File: src/rtl/dds_pkg.sv
// Shared encodings and reference constants for the DDS frequency-sweep controller.
package dds_pkg;

    localparam int DDS_FW_WIDTH = 32;
    // Tuning word for 1 kHz at a 100 MHz DDS clock
    localparam int FW_1KHZ      = 42949;

    typedef enum logic [1:0] {
        MODE_RAMP = 2'b00,
        MODE_SAW  = 2'b01,
        MODE_TRI  = 2'b10,
        MODE_TRI1 = 2'b11
    } mode_e;

    typedef enum logic [1:0] {
        ST_IDLE   = 2'b00,
        ST_HOLD   = 2'b01,
        ST_FINISH = 2'b10
    } state_e;

endpackage

File: src/rtl/dds_sweep_ctrl_step_clamp.sv
// Next tuning word for one sweep step, clamped to the sweep limits in either direction.
module dds_step_clamp #(
    parameter int W = 32
) (
    input  logic [W-1:0] cur_fw,
    input  logic [W-1:0] step_fw,
    input  logic [W-1:0] start_fw,
    input  logic [W-1:0] stop_fw,
    input  logic         step_down,
    output logic [W-1:0] next_fw
);

    logic [W:0] sum;
    logic [W:0] diff;

    // Extra MSB carries the overflow (up) or borrow (down)
    assign sum  = {1'b0, cur_fw} + {1'b0, step_fw};
    assign diff = {1'b0, cur_fw} - {1'b0, step_fw};

    always_comb begin
        next_fw = '0;
        if (step_down) begin
            if (diff[W] || (diff[W-1:0] <= start_fw)) next_fw = start_fw;
            else                                      next_fw = diff[W-1:0];
        end else begin
            if (sum[W] || (sum[W-1:0] >= stop_fw)) next_fw = stop_fw;
            else                                   next_fw = sum[W-1:0];
        end
    end

endmodule

File: src/rtl/dds_sweep_ctrl.sv
// Frequency-sweep controller driving the DDS tuning word: ramp, sawtooth and triangle sweeps.
module dds_sweep_ctrl
    import dds_pkg::*;
#(
    parameter int FW_WIDTH    = DDS_FW_WIDTH,
    parameter int DWELL_WIDTH = 24
) (
    input  logic                   CLK,
    input  logic                   RST,
    input  logic                   START,
    input  logic                   ABORT,
    input  logic [FW_WIDTH-1:0]    START_FW,
    input  logic [FW_WIDTH-1:0]    STOP_FW,
    input  logic [FW_WIDTH-1:0]    STEP_FW,
    input  logic [DWELL_WIDTH-1:0] DWELL,
    input  logic [1:0]             MODE,
    output logic [FW_WIDTH-1:0]    FREQW,
    output logic                   FREQ_UPD,
    output logic                   BUSY,
    output logic                   DONE
);

    state_e                 state_q, state_d;
    mode_e                  mode_q, mode_d;
    logic [FW_WIDTH-1:0]    start_q, start_d;
    logic [FW_WIDTH-1:0]    stop_q, stop_d;
    logic [FW_WIDTH-1:0]    step_q, step_d;
    logic [DWELL_WIDTH-1:0] dwell_q, dwell_d;
    logic [DWELL_WIDTH-1:0] cnt_q, cnt_d;
    logic                   degen_q, degen_d;
    logic                   dir_down_q, dir_down_d;
    logic [FW_WIDTH-1:0]    freqw_q, freqw_d;
    logic                   upd_q, upd_d;
    logic                   busy_q, busy_d;
    logic                   done_q, done_d;

    logic                   step_down;
    logic [FW_WIDTH-1:0]    next_fw;

    // Direction of the step about to be taken, including the turn-around at either limit
    assign step_down = dir_down_q ? (freqw_q != start_q) : (freqw_q == stop_q);

    dds_step_clamp #(.W(FW_WIDTH)) u_step (
        .cur_fw    (freqw_q),
        .step_fw   (step_q),
        .start_fw  (start_q),
        .stop_fw   (stop_q),
        .step_down (step_down),
        .next_fw   (next_fw)
    );

    always_comb begin
        state_d    = state_q;
        mode_d     = mode_q;
        start_d    = start_q;
        stop_d     = stop_q;
        step_d     = step_q;
        dwell_d    = dwell_q;
        cnt_d      = cnt_q;
        degen_d    = degen_q;
        dir_down_d = dir_down_q;
        freqw_d    = freqw_q;
        upd_d      = 1'b0;
        busy_d     = busy_q;
        done_d     = 1'b0;

        case (state_q)
            ST_IDLE: begin
                if (START && !ABORT) begin
                    mode_d     = mode_e'(MODE);
                    start_d    = START_FW;
                    stop_d     = STOP_FW;
                    step_d     = STEP_FW;
                    dwell_d    = DWELL;
                    cnt_d      = DWELL;
                    degen_d    = (STEP_FW == '0) || (STOP_FW <= START_FW);
                    dir_down_d = 1'b0;
                    freqw_d    = START_FW;
                    upd_d      = 1'b1;
                    busy_d     = 1'b1;
                    state_d    = ST_HOLD;
                end
            end

            ST_HOLD: begin
                if (ABORT) begin
                    busy_d  = 1'b0;
                    state_d = ST_IDLE;
                end else if (cnt_q != '0) begin
                    cnt_d = cnt_q - DWELL_WIDTH'(1);
                end else begin
                    cnt_d = dwell_q;
                    if (degen_q) begin
                        busy_d  = 1'b0;
                        done_d  = 1'b1;
                        state_d = ST_FINISH;
                    end else if (!dir_down_q && (freqw_q == stop_q)) begin
                        case (mode_q)
                            MODE_RAMP: begin
                                busy_d  = 1'b0;
                                done_d  = 1'b1;
                                state_d = ST_FINISH;
                            end
                            MODE_SAW: begin
                                freqw_d = start_q;
                                upd_d   = 1'b1;
                            end
                            default: begin
                                dir_down_d = 1'b1;
                                freqw_d    = next_fw;
                                upd_d      = 1'b1;
                            end
                        endcase
                    end else if (dir_down_q && (freqw_q == start_q)) begin
                        if (mode_q == MODE_TRI1) begin
                            busy_d  = 1'b0;
                            done_d  = 1'b1;
                            state_d = ST_FINISH;
                        end else begin
                            dir_down_d = 1'b0;
                            freqw_d    = next_fw;
                            upd_d      = 1'b1;
                        end
                    end else begin
                        freqw_d = next_fw;
                        upd_d   = 1'b1;
                    end
                end
            end

            ST_FINISH: begin
                busy_d  = 1'b0;
                state_d = ST_IDLE;
            end

            default: begin
                busy_d  = 1'b0;
                state_d = ST_IDLE;
            end
        endcase
    end

    always_ff @(posedge CLK or posedge RST) begin
        if (RST) begin
            state_q    <= ST_IDLE;
            mode_q     <= MODE_RAMP;
            start_q    <= '0;
            stop_q     <= '0;
            step_q     <= '0;
            dwell_q    <= '0;
            cnt_q      <= '0;
            degen_q    <= 1'b0;
            dir_down_q <= 1'b0;
            freqw_q    <= '0;
            upd_q      <= 1'b0;
            busy_q     <= 1'b0;
            done_q     <= 1'b0;
        end else begin
            state_q    <= state_d;
            mode_q     <= mode_d;
            start_q    <= start_d;
            stop_q     <= stop_d;
            step_q     <= step_d;
            dwell_q    <= dwell_d;
            cnt_q      <= cnt_d;
            degen_q    <= degen_d;
            dir_down_q <= dir_down_d;
            freqw_q    <= freqw_d;
            upd_q      <= upd_d;
            busy_q     <= busy_d;
            done_q     <= done_d;
        end
    end

    assign FREQW    = freqw_q;
    assign FREQ_UPD = upd_q;
    assign BUSY     = busy_q;
    assign DONE     = done_q;

endmodule

File: config.mk
export PLATFORM = asap7
export DESIGN_NAME = dds_sweep_ctrl
export DESIGN_NICKNAME = d
export VERILOG_FILES = /design/src/rtl/dds_pkg.sv /design/src/rtl/dds_sweep_ctrl_step_clamp.sv /design/src/rtl/dds_sweep_ctrl.sv
export SDC_FILE = /design/constraint.sdc
export NUM_CORES = 1
export LEC_CHECK = 0
export ABC_AREA = 0
export BUFFER_PORTS_ARGS = -buffer_cell BUFx3_ASAP7_75t_R
export CAP_MARGIN = 20
export CORE_ASPECT_RATIO = 0.8
export CORE_MARGIN = 2
export CORE_UTILIZATION = 56
export CORNER = TC
export DETAILED_ROUTE_END_ITERATION = 7
export HOLD_SLACK_MARGIN = 3.0
export PLACE_DENSITY = 0.87
export SLEW_MARGIN = 15
export SYNTH_ARGS = -nofsm -noshare
export SYNTH_HDL_FRONTEND = slang
export SYNTH_SLANG_ARGS = --single-unit
File: constraint.sdc
# times in ps, capacitances in fF
create_clock -name CLK -period 660 [get_ports CLK]
set_clock_uncertainty 20 [all_clocks]
set_input_delay 66 -clock CLK [delete_from_list [all_inputs] [get_ports CLK]]
set_output_delay 66 -clock CLK [all_outputs]
set_load 5 [all_outputs]
==> flow_summary.toml, run 1 <==
[setup_path]
start_kind = "flop"
path_class = "flop to flop"
required_ps = 712
reg2reg_slack_ps = -34
reg2reg_from = "FREQW[1]"
startpoint = "FREQW[1]"
critPathArrivalTime_ps = 746
crit_fanout = 7
crit_path_end = "FREQW[14]"
endpoint_kind = "flop"
rr_worst_depth = 18
r2r_end = "FREQW[14]"

[clock_network]
cts_root_buf = "BUFx8"
cts_tree = "done"
cts.sinks = 184
clk_pin_slew_ps = 17
numCtsBuffers = 17
worstSkewPairLatency_ps = 87
clockBufferDepth = 2
cts_htree_levels = 4

[floorplan]
die_area_um2 = 775
die_w_um = 30.6
rows = 78
design.core.area_um2 = 560
ioPinCount = 161
initial_core_util = 0.568
fp.dieH_um = 25.3

[detailed_routing]
num_vias = 30281
wirelength_mm = 10.8
initialDrtViolationCount = 1171
via_per_inst = 9.14
wl_per_cell_um = 3.25
route.detailed.drc = 0
drtPass1Iterations = 6
drtAntennaViolNets = 0

[timing]
rsz0062_at_grt = "yes"
slew_headroom = 0.0300
finalMaxSlewViolations = 0
hold_slack_ps = 6.10
final.setup.worst_slack_ps = -34.4
worstMarginPinSlew_ps = 310
fmax_mhz = 1440
period_needed_ps = 694
post-route-period-util = 1.05
hold_violations = 0
finalSetupViolCount = 32

[run]
maxCapViolations = 0

[final_layout]
drive_above_1_share = 0.470
nets = 3231
finish.utilization = 0.676
fill_cells = 2389
design_area_um2 = 378
syn_to_final_growth_pct = 19.1
num_antenna_cells = 0

[pwr]
ir_drop_v = 0.00501
p_per_area_nw_per_um2 = 12700
leakage_nw = 298
power_mw = 4.81

[global_route]
overflow = 0
grt_pass1_vias = 26307
grt_max_degree = 170
track_usage = 0.159
grt_pass1_wl_mm = 15.4

[worst_hold_path]
worstHoldPathType = "input port to flop"

[synthesis]
syn_inst = 2496
synth_area_per_cell_um2 = 0.127
yosysUniqueCellTypes = 50
synth_flop_cell = "DFFASRHQNx1"
synth_area_um2 = 318
ys_warn_count = 1
seq_area_frac_synth = 0.220
synth_seq_cells = 184
ys_async_sr_fraction = 1.00

[run_status]
violations = "setup timing"
status = "finished, violations left"

[placed_design]
io_buffers = 160
dp.final_hpwl_mm = 8.15
place.gp.congestion = 0.721
post_dp_cell_area_um2 = 352
pre_cts_slack_ps = -21.0
[worst min path at each step]
stage / startpoint / to / slack (ps) / cells after the start
2_1_floorplan: degen_q / degen_q / 36 / 1
3_3_place_gp: degen_q / degen_q / 38 / 1
3_5_place_dp: degen_q / degen_q / 40 / 1
4_1_cts: START_FW[4] / start_q[4] / 3 / 4
5_1_grt: STOP_FW[11] / stop_q[11] / 4 / 3
6_report: STOP_FW[9] / stop_q[9] / 6 / 4
[synth_stat cells, drive strengths merged (52+ instances only)]
| cell type | number | area (µm²) |
|---|---|---|
| AND2 | 131 | 11.6 |
| AND3 | 115 | 10.1 |
| AND4 | 76 | 7.80 |
| AO21 | 182 | 16.0 |
| AO221 | 62 | 9.04 |
| AOI21 | 59 | 6.88 |
| AOI211 | 80 | 14.0 |
| BUF | 206 | 16.6 |
| DFFASRHQN | 184 | 69.8 |
| INV | 165 | 7.39 |
| MAJ | 59 | 7.74 |
| NAND2 | 188 | 16.4 |
| OA21 | 190 | 19.4 |
| OA211 | 73 | 8.51 |
| OR2 | 96 | 8.40 |
| OR3 | 52 | 4.55 |
| OR4 | 65 | 6.63 |
| XNOR2 | 112 | 18.2 |
| XOR2 | 88 | 14.1 |
[where the power goes]
group	total, mW	switching [mW]	internal (mW)
combinational	3.86	2.01	1.85
clock	0.371	0.171	0.200
sequential	0.578	0.157	0.421
[flip-flops by register name (all words and copies together) (netlist names)]
| signal | flops |
|---|---|
| dir_down_q | 1 |
| stop_q | 32 |
| cnt_q | 24 |
| dwell_q | 24 |
| state_q | 2 |
| FREQ_UPD | 1 |
| step_q | 32 |
| DONE | 1 |
| start_q | 32 |
| FREQW | 32 |
| degen_q | 1 |
| mode_q | 2 |
[stage by stage]
stage | std cells | TNS [ps]
2_1_floorplan | 2679 | 0
3_3_place_gp | 3064 | -27.0
3_5_place_dp | 3064 | -312
4_1_cts | 3305 | -239
5_1_grt | 3312 | -887
6_report | 3312 | -711
[what timing repair did]
item | 4_1_cts | 5_1_grt
setup buffers | 30 | 4
setup endpoints to repair | 31 | 32
endpoints found under the hold margin | 198 | 1
gates cloned | 3 | 2
gates resized for setup | 20 | 17
hold buffers | 176 | 1
pin swaps | 51 | 50
[final cells by class]
| class | instances | area, µm² | area share |
|---|---|---|---|
| inverters | 165 | 7.46 | 0.0197 |
| repair buffers | 611 | 54.4 | 0.144 |
| multi-input cells | 1940 | 224 | 0.593 |
| flip-flops and latches | 184 | 69.8 | 0.184 |
| clock buffers | 19 | 5.69 | 0.0150 |
| clock inverters | 13 | 2.84 | 0.00752 |
| well taps | 196 | 5.72 | 0.0151 |
| tie cells | 184 | 8.05 | 0.0213 |
[layout by cell type (no fill, tap or decap), types with 15 or more instances in the layout]
cell type	netlist	routed
OA211x2	73	73
OAI21x1	49	49
AO22x1	41	41
XNOR2x1	17	17
AOI211x1	80	80
AO21x1	178	177
INVx1	153	151
OR4x1	65	65
OR5x1	27	26
XNOR2x2	95	95
AOI21x1	59	59
AOI221x1	24	24
MAJx2	59	59
BUFx6f	9	49
AND2x2	129	129
AND3x1	114	110
AO211x2	18	18
OA21x2	190	190
OR2x2	96	96
AO221x1	62	62
TIEHIx1	1	184
AND4x1	73	72
AO32x1	25	25
BUFx2	149	177
XOR2x2	88	88
BUFx3	41	377
BUFx16f	0	16
NAND3x1	15	15
OR3x1	52	52
DFFASRHQNx1	184	184
NAND2x1	188	186
NOR2x1	44	43
[cell families (layout without fill, tap and decap cells)]
family                     Yosys count  after routing  synth area share
AOI/OAI and AO/OA                  848            848             0.331
buffers and inverters              371            808            0.0755
adders and majority gates           61             61            0.0257
DFF                                184            184             0.220
xor gates and xnor gates           200            200             0.102
other                                1            184          0.000138
and+or+nand+nor                    831            831             0.246
[worst max-delay path, cell delays in order, from the launching register on]
cell,delay (ps)
DFFASRHQNx1,68
INVx3,16
BUFx6f,19
FAx1,26
AO221x1,43
BUFx3,22
NAND3x1,19
AO21x2,38
AO211x2,36
AO211x2,34
AO221x1,39
XNOR2x2,43
AO21x1,25
OR5x2,72
BUFx6f,31
AND3x4,33
AND3x1,19
OR5x1,47
AO21x1,25
[metal layers]
| layer | part of all wire | routed length (µm) | GRT usage | vias to the layer above |
|---|---|---|---|---|
| M1 | - | - | - | 10120 |
| M2 | 0.27 | 2940 | 0.344 | 15499 |
| M3 | 0.43 | 4670 | 0.290 | 4012 |
| M4 | 0.25 | 2660 | 0.118 | 547 |
| M5 | 0.036 | 384 | 0.0347 | 101 |
| M6 | 0.010 | 110 | 0.00367 | 2 |
| M7 | 0 | 0 | 0 | - |
Note: power is estimated with default switching activity, not from simulation.
==> run 2, diff against run 1 <==
- PLACE_DENSITY: 0.87 -> 0.82
==> run 2 against run 1 <==
Net effect:
- critical endpoint unchanged
- largest power group unchanged
- clock power about the same
- the run still ends with setup timing unresolved
- total power grew 3.3%
- core utilization increased by 0.58 points
==> flow_summary.toml, run 2 (synthesized netlist as in run 1, its figures left out) <==
[run_status]
status = "finished, violations left"
violations = "setup timing"

[detailed_routing]
wl_m4_mm = 2.68
via_per_inst = 9.00
drt-m2-wl_mm = 3.09
drtPass1Iterations = 5
drtAntennaViolNets = 0
num_vias = 30021
initialDrtViolationCount = 1091
wirelength_mm = 10.8
wl_per_cell_um = 3.25
highest_layer = "M6"
route.detailed.drc = 0
m3WireLength_mm = 4.59

[final_layout]
final_cell_mix = "387 x BUFx3, 190 x OA21x2, 187 x NAND2x1"
num_antenna_cells = 0
fin_cells = 3337
nets = 3256
syn_to_final_growth_pct = 20.1
final_common_cell = "BUFx3"
drive_above_1_share = 0.476

[global_route]
grt_pass1_vias = 26020
grt_max_degree = 112
track_usage = 0.160
overflow = 0
grt_pass1_wl_mm = 15.4

[clock_network]
numCtsBuffers = 17
worstSkewPairLatency_ps = 96
cts.sinks = 184
clk_pin_slew_ps = 16
clockBufferDepth = 2
cts_tree = "done"
cts_root_buf = "BUFx8"
cts_htree_levels = 4

[setup_path]
startpoint = "FREQW[0]"
start_kind = "flop"
reg2reg_from = "FREQW[0]"
crit_fanout = 7
required_ps = 717
critPathArrivalTime_ps = 749
cp_cell_sequence = "BUFx3, OA222x2, OR3x1, OR3x2, AO21x2, AND2x2, XNOR2x1, MAJx2, OA211x2, OR5x1, NAND3x2, AO21x1, BUFx6f, AOI211x1, OR5x1, AO21x1"
path_class = "flop to flop"
endpoint_kind = "flop"
cp_slowest_cell = "DFFASRHQNx1"
cpPeakStageDelay_ps = 82

[placed_design]
pre_cts_slack_ps = -39.4
io_buffers = 160
place.gp.congestion = 0.685
placed_cells = 3074
dp.final_hpwl_mm = 8.36

[floorplan]
design.core.area_um2 = 560
die_w_um = 30.6
fp.dieH_um = 25.3
rows = 78
die_area_um2 = 775
ioPinCount = 161
initial_core_util = 0.568

[pwr]
switching_share = 0.482
p_comb_frac = 0.808
p_switching_mw = 2.39
leakage_nw = 302
power.share.clock = 0.075
p_per_area_nw_per_um2 = 13000
p_seq_frac = 0.117
ir_drop_v = 0.00541
cell_internal_pwr_mw = 2.57

[timing]
fmax_mhz = 1450
post-route-period-util = 1.05
worstMarginPinSlew_ps = 263
finalSetupViolCount = 32
final.setup.worst_slack_ps = -31.6
finalMaxSlewViolations = 0
period_needed_ps = 692
slew_headroom = 0.180
hold_slack_ps = 5.09
hold_violations = 0
rsz0062_at_grt = "yes"

[worst_hold_path]
worstHoldPathType = "input port to flop"
hold_path.startpoint = "START_FW[22]"

[run]
maxCapViolations = 0
[run 2: changes by cell type in the layout (fill, tap and decap cells not counted), moves of 2 or more]
cell,before,now
BUFx4f,3,0
BUFx6f,49,69
BUFx10,4,2
AO21x1,177,174
BUFx3,377,387
AND3x2,4,2
AO21x2,5,8
AND3x1,110,112
[run 2: layout make-up]
class	count	area [µm²]
clock buffers	19	5.69
clock inverters	13	2.83
fillers	2587	178
inverters	165	7.48
multi-input cells	1940	225
flip-flops and latches	184	69.8
well taps	196	5.72
tie cells	184	8.05
repair buffers	636	57.4
[run 2: stage by stage]
stage | setup TNS, ps | utilization | power [mW] | area (µm²)
finish | -597 | 0.682 | 4.97 | 382
global route | -860 | 0.682 | 5.03 | 382
CTS | -230 | 0.676 | 4.75 | 378
detailed placement | -906 | 0.631 | 4.23 | 353
global placement | -525 | 0.631 | 4.18 | 353
floorplan | 0 | - | 3.38 | 326
[run 2: worst paths after layout]
path | end | slack, ps | depth (start not counted)
max in group asynchronous | step_q[18] | 446 | 6
worst max-delay path | FREQW[14] | -32 | 16
worst max register to register | FREQW[14] | -32 | 16
worst min-delay path | start_q[22] | 5 | 5
min in group asynchronous | degen_q | 18 | 5
worst min register to register | degen_q | 40 | 1
[run 2: repair_timing]
item                       4_1_cts  5_1_grt
setup endpoints to repair       32       32
setup buffers                   30       20
pin swaps                       74       49
gates resized for setup         18       28
hold endpoints to repair       191        5
cloned                           4        1
hold buffers                   173        4
[run 2: critical path: cells and delay by family, from the launching register on]
kind | cells | cell delay (ps)
DFF | 1 | 82
xor gates and xnor gates | 1 | 35
AOI/OAI and AO/OA | 6 | 182
and+or+nand+nor | 6 | 257
buffers and inverters | 2 | 59
adders and majority gates | 1 | 41
[run 2: power by group through the flow]
stage               clock network, mW  logic (mW)  registers [mW]
floorplan                           0        2.89           0.493
global placement                    0        3.60           0.583
detailed placement                  0        3.65           0.587
CTS                             0.373        3.80           0.577
global route                    0.382        4.06           0.584
finish                          0.374        4.01           0.582
[run 2: routing by layer]
metal / vias up / track usage
M2: 15713 / 0.348
M3: 3626 / 0.283
M5: 63 / 0.0341
M7: - / 0
M6: 0 / 0.00180
M1: 10168 / -
M4: 451 / 0.125
==> run 3, diff against run 2 <==
- PLACE_DENSITY: 0.82 -> 0.8
- clock period: 660 -> 850 ps (I/O delays scaled with it)
==> run 3 against run 2 <==
Net effect:
- hold slack lost 7.2 ps
- first-iteration DRC count shrank 12%
- via count shrank 5.7%
- the flow finishes with violations (hold timing)
- sequential share of layout area grew 1.9 points
- wire length shrank 6.7%
- sequential power shrank 15%
- largest cell class unchanged
- highest routed layer is now M7
- die area is the same
==> flow_summary.toml, run 3 (synthesized netlist as in run 1, its figures left out) <==
[floorplan]
rows = 78
die_w_um = 30.6
ioPinCount = 161
initial_core_util = 0.568
design.core.area_um2 = 560
die_area_um2 = 775
fp.dieH_um = 25.3

[clock_network]
clockBufferDepth = 2
cts_resized = 0
cts_htree_levels = 4
cts_tree = "done"
cts.sinks = 184
clk_pin_slew_ps = 17
ctsHoldBuffers = 50
numCtsBuffers = 17
cts_setup_buffers = 0
worstSkewPairLatency_ps = 103
cts_root_buf = "BUFx8"

[global_route]
track_usage = 0.149
overflow = 0
grt_pass1_wl_mm = 14.4
grt_pass1_vias = 24009
grt_max_degree = 170

[timing]
finalMaxSlewViolations = 0
setup-tns-final_ps = 0
rsz0062_at_grt = "no"
post-route-period-util = 0.959
hold_violations = 2
fmax_mhz = 1230
hold_slack_ps = -2.07
period_needed_ps = 815
worstMarginPinSlew_ps = 281
finalSetupViolCount = 0
slew_headroom = 0.121

[detailed_routing]
route.detailed.drc = 0
drtAntennaViolNets = 0
wl_per_cell_um = 3.42
wirelength_mm = 10.1
drt-m2-wl_mm = 3.09
initialDrtViolationCount = 956
m3WireLength_mm = 4.26
via_per_inst = 9.58
drtPass1Iterations = 5
num_vias = 28295
wl_m4_mm = 2.23

[placed_design]
io_buffers = 160
place.gp.congestion = 0.718
dp.final_hpwl_mm = 7.77
post_dp_cell_area_um2 = 332

[run_status]
status = "finished, violations left"
violations = "hold timing"

[final_layout]
final_cell_mix = "190 x OA21x2, 188 x NAND2x1, 185 x BUFx3"
nets = 2873
num_antenna_cells = 0
syn_to_final_growth_pct = 8.94
final_common_cell = "OA21x2"
finish.utilization = 0.619
drive_above_1_share = 0.397
design_area_um2 = 346

[pwr]
leakage_nw = 253
p_per_area_nw_per_um2 = 9600
ir_drop_v = 0.00455

[setup_path]
endpoint_kind = "flop"
critPathArrivalTime_ps = 863
cp_slowest_cell = "DFFASRHQNx1"
required_ps = 898
cpPeakStageDelay_ps = 93
cp_cell_sequence = "NAND2x1, FAx1, AO221x1, NAND3x1, AO21x2, AO211x2, AO211x2, AO221x1, AO32x1, AO221x1, AND3x1, AOI221x1, OA211x2, OR4x1, AO21x1"
path_class = "flop to flop"
start_kind = "flop"
crit_fanout = 12
cpMostUsedCell = "AO221x1"

[worst_hold_path]
worstHoldPathType = "input port to async pin"

[run]
maxCapViolations = 0
==> run 3: report_power, final <==
group	total (mW)	switching [mW]	internal, mW
registers	0.492	0.165	0.327
clock network	0.282	0.133	0.149
logic	2.55	1.42	1.13
==> run 3: area by class of cell <==
cell class / instances / area (µm²)
Sequential cell: 184 / 69.8
Multi-Input combinational cell: 1940 / 224
Timing Repair Buffer: 253 / 22.9
Clock buffer: 18 / 5.38
Clock inverter: 14 / 2.89
Fill cell: 2804 / 213
Inverter: 165 / 7.44
Tie cell: 184 / 8.05
Tap cell: 196 / 5.72
==> run 3: worst max-delay path, delay by kind of cell, from the launching register on <==
family	cells	cell delay, ps
AOI/OAI and AO/OA	10	453
and+or+nand+nor	4	167
DFF	1	93
adders and majority gates	1	35
==> run 3: path summary, 6_finish.rpt <==
check / cells after the start / slack [ps] / from / end
setup / recovery: 15 / 35 / FREQW[0] / FREQW[9]
hold / removal: 2 / -2 / RST / stop_q[25]
setup reg to reg: 15 / 35 / FREQW[0] / FREQW[9]
hold reg to reg: 1 / 39 / degen_q / degen_q
max in group asynchronous: 4 / 573 / RST / step_q[11]
min in group CLK: 4 / 0.2 / START_FW[0] / FREQW[0]
==> run 3: metrics by stage <==
| step | hold slack, ps | cells | power (mW) | worst slack, ps |
|---|---|---|---|---|
| finish | -2.07 | 2954 | 3.32 | 35.2 |
| global placement | 38.5 | 2862 | 2.93 | 91.1 |
| floorplan | 36.2 | 2679 | 2.62 | 158 |
| detailed placement | 39.5 | 2863 | 2.95 | 84.6 |
| global route | 3.04 | 2954 | 3.38 | 33.4 |
| CTS | 3.02 | 2945 | 3.24 | 69.9 |
==> run 3: layer usage <==
metal,vias to the layer above,part of all wire,track usage
M6,4,0.0094,0.00906
M2,14970,0.31,0.339
M5,69,0.042,0.0401
M4,420,0.22,0.0968
M1,9401,-,-
M7,-,0.00059,0.000790
M3,3431,0.42,0.259
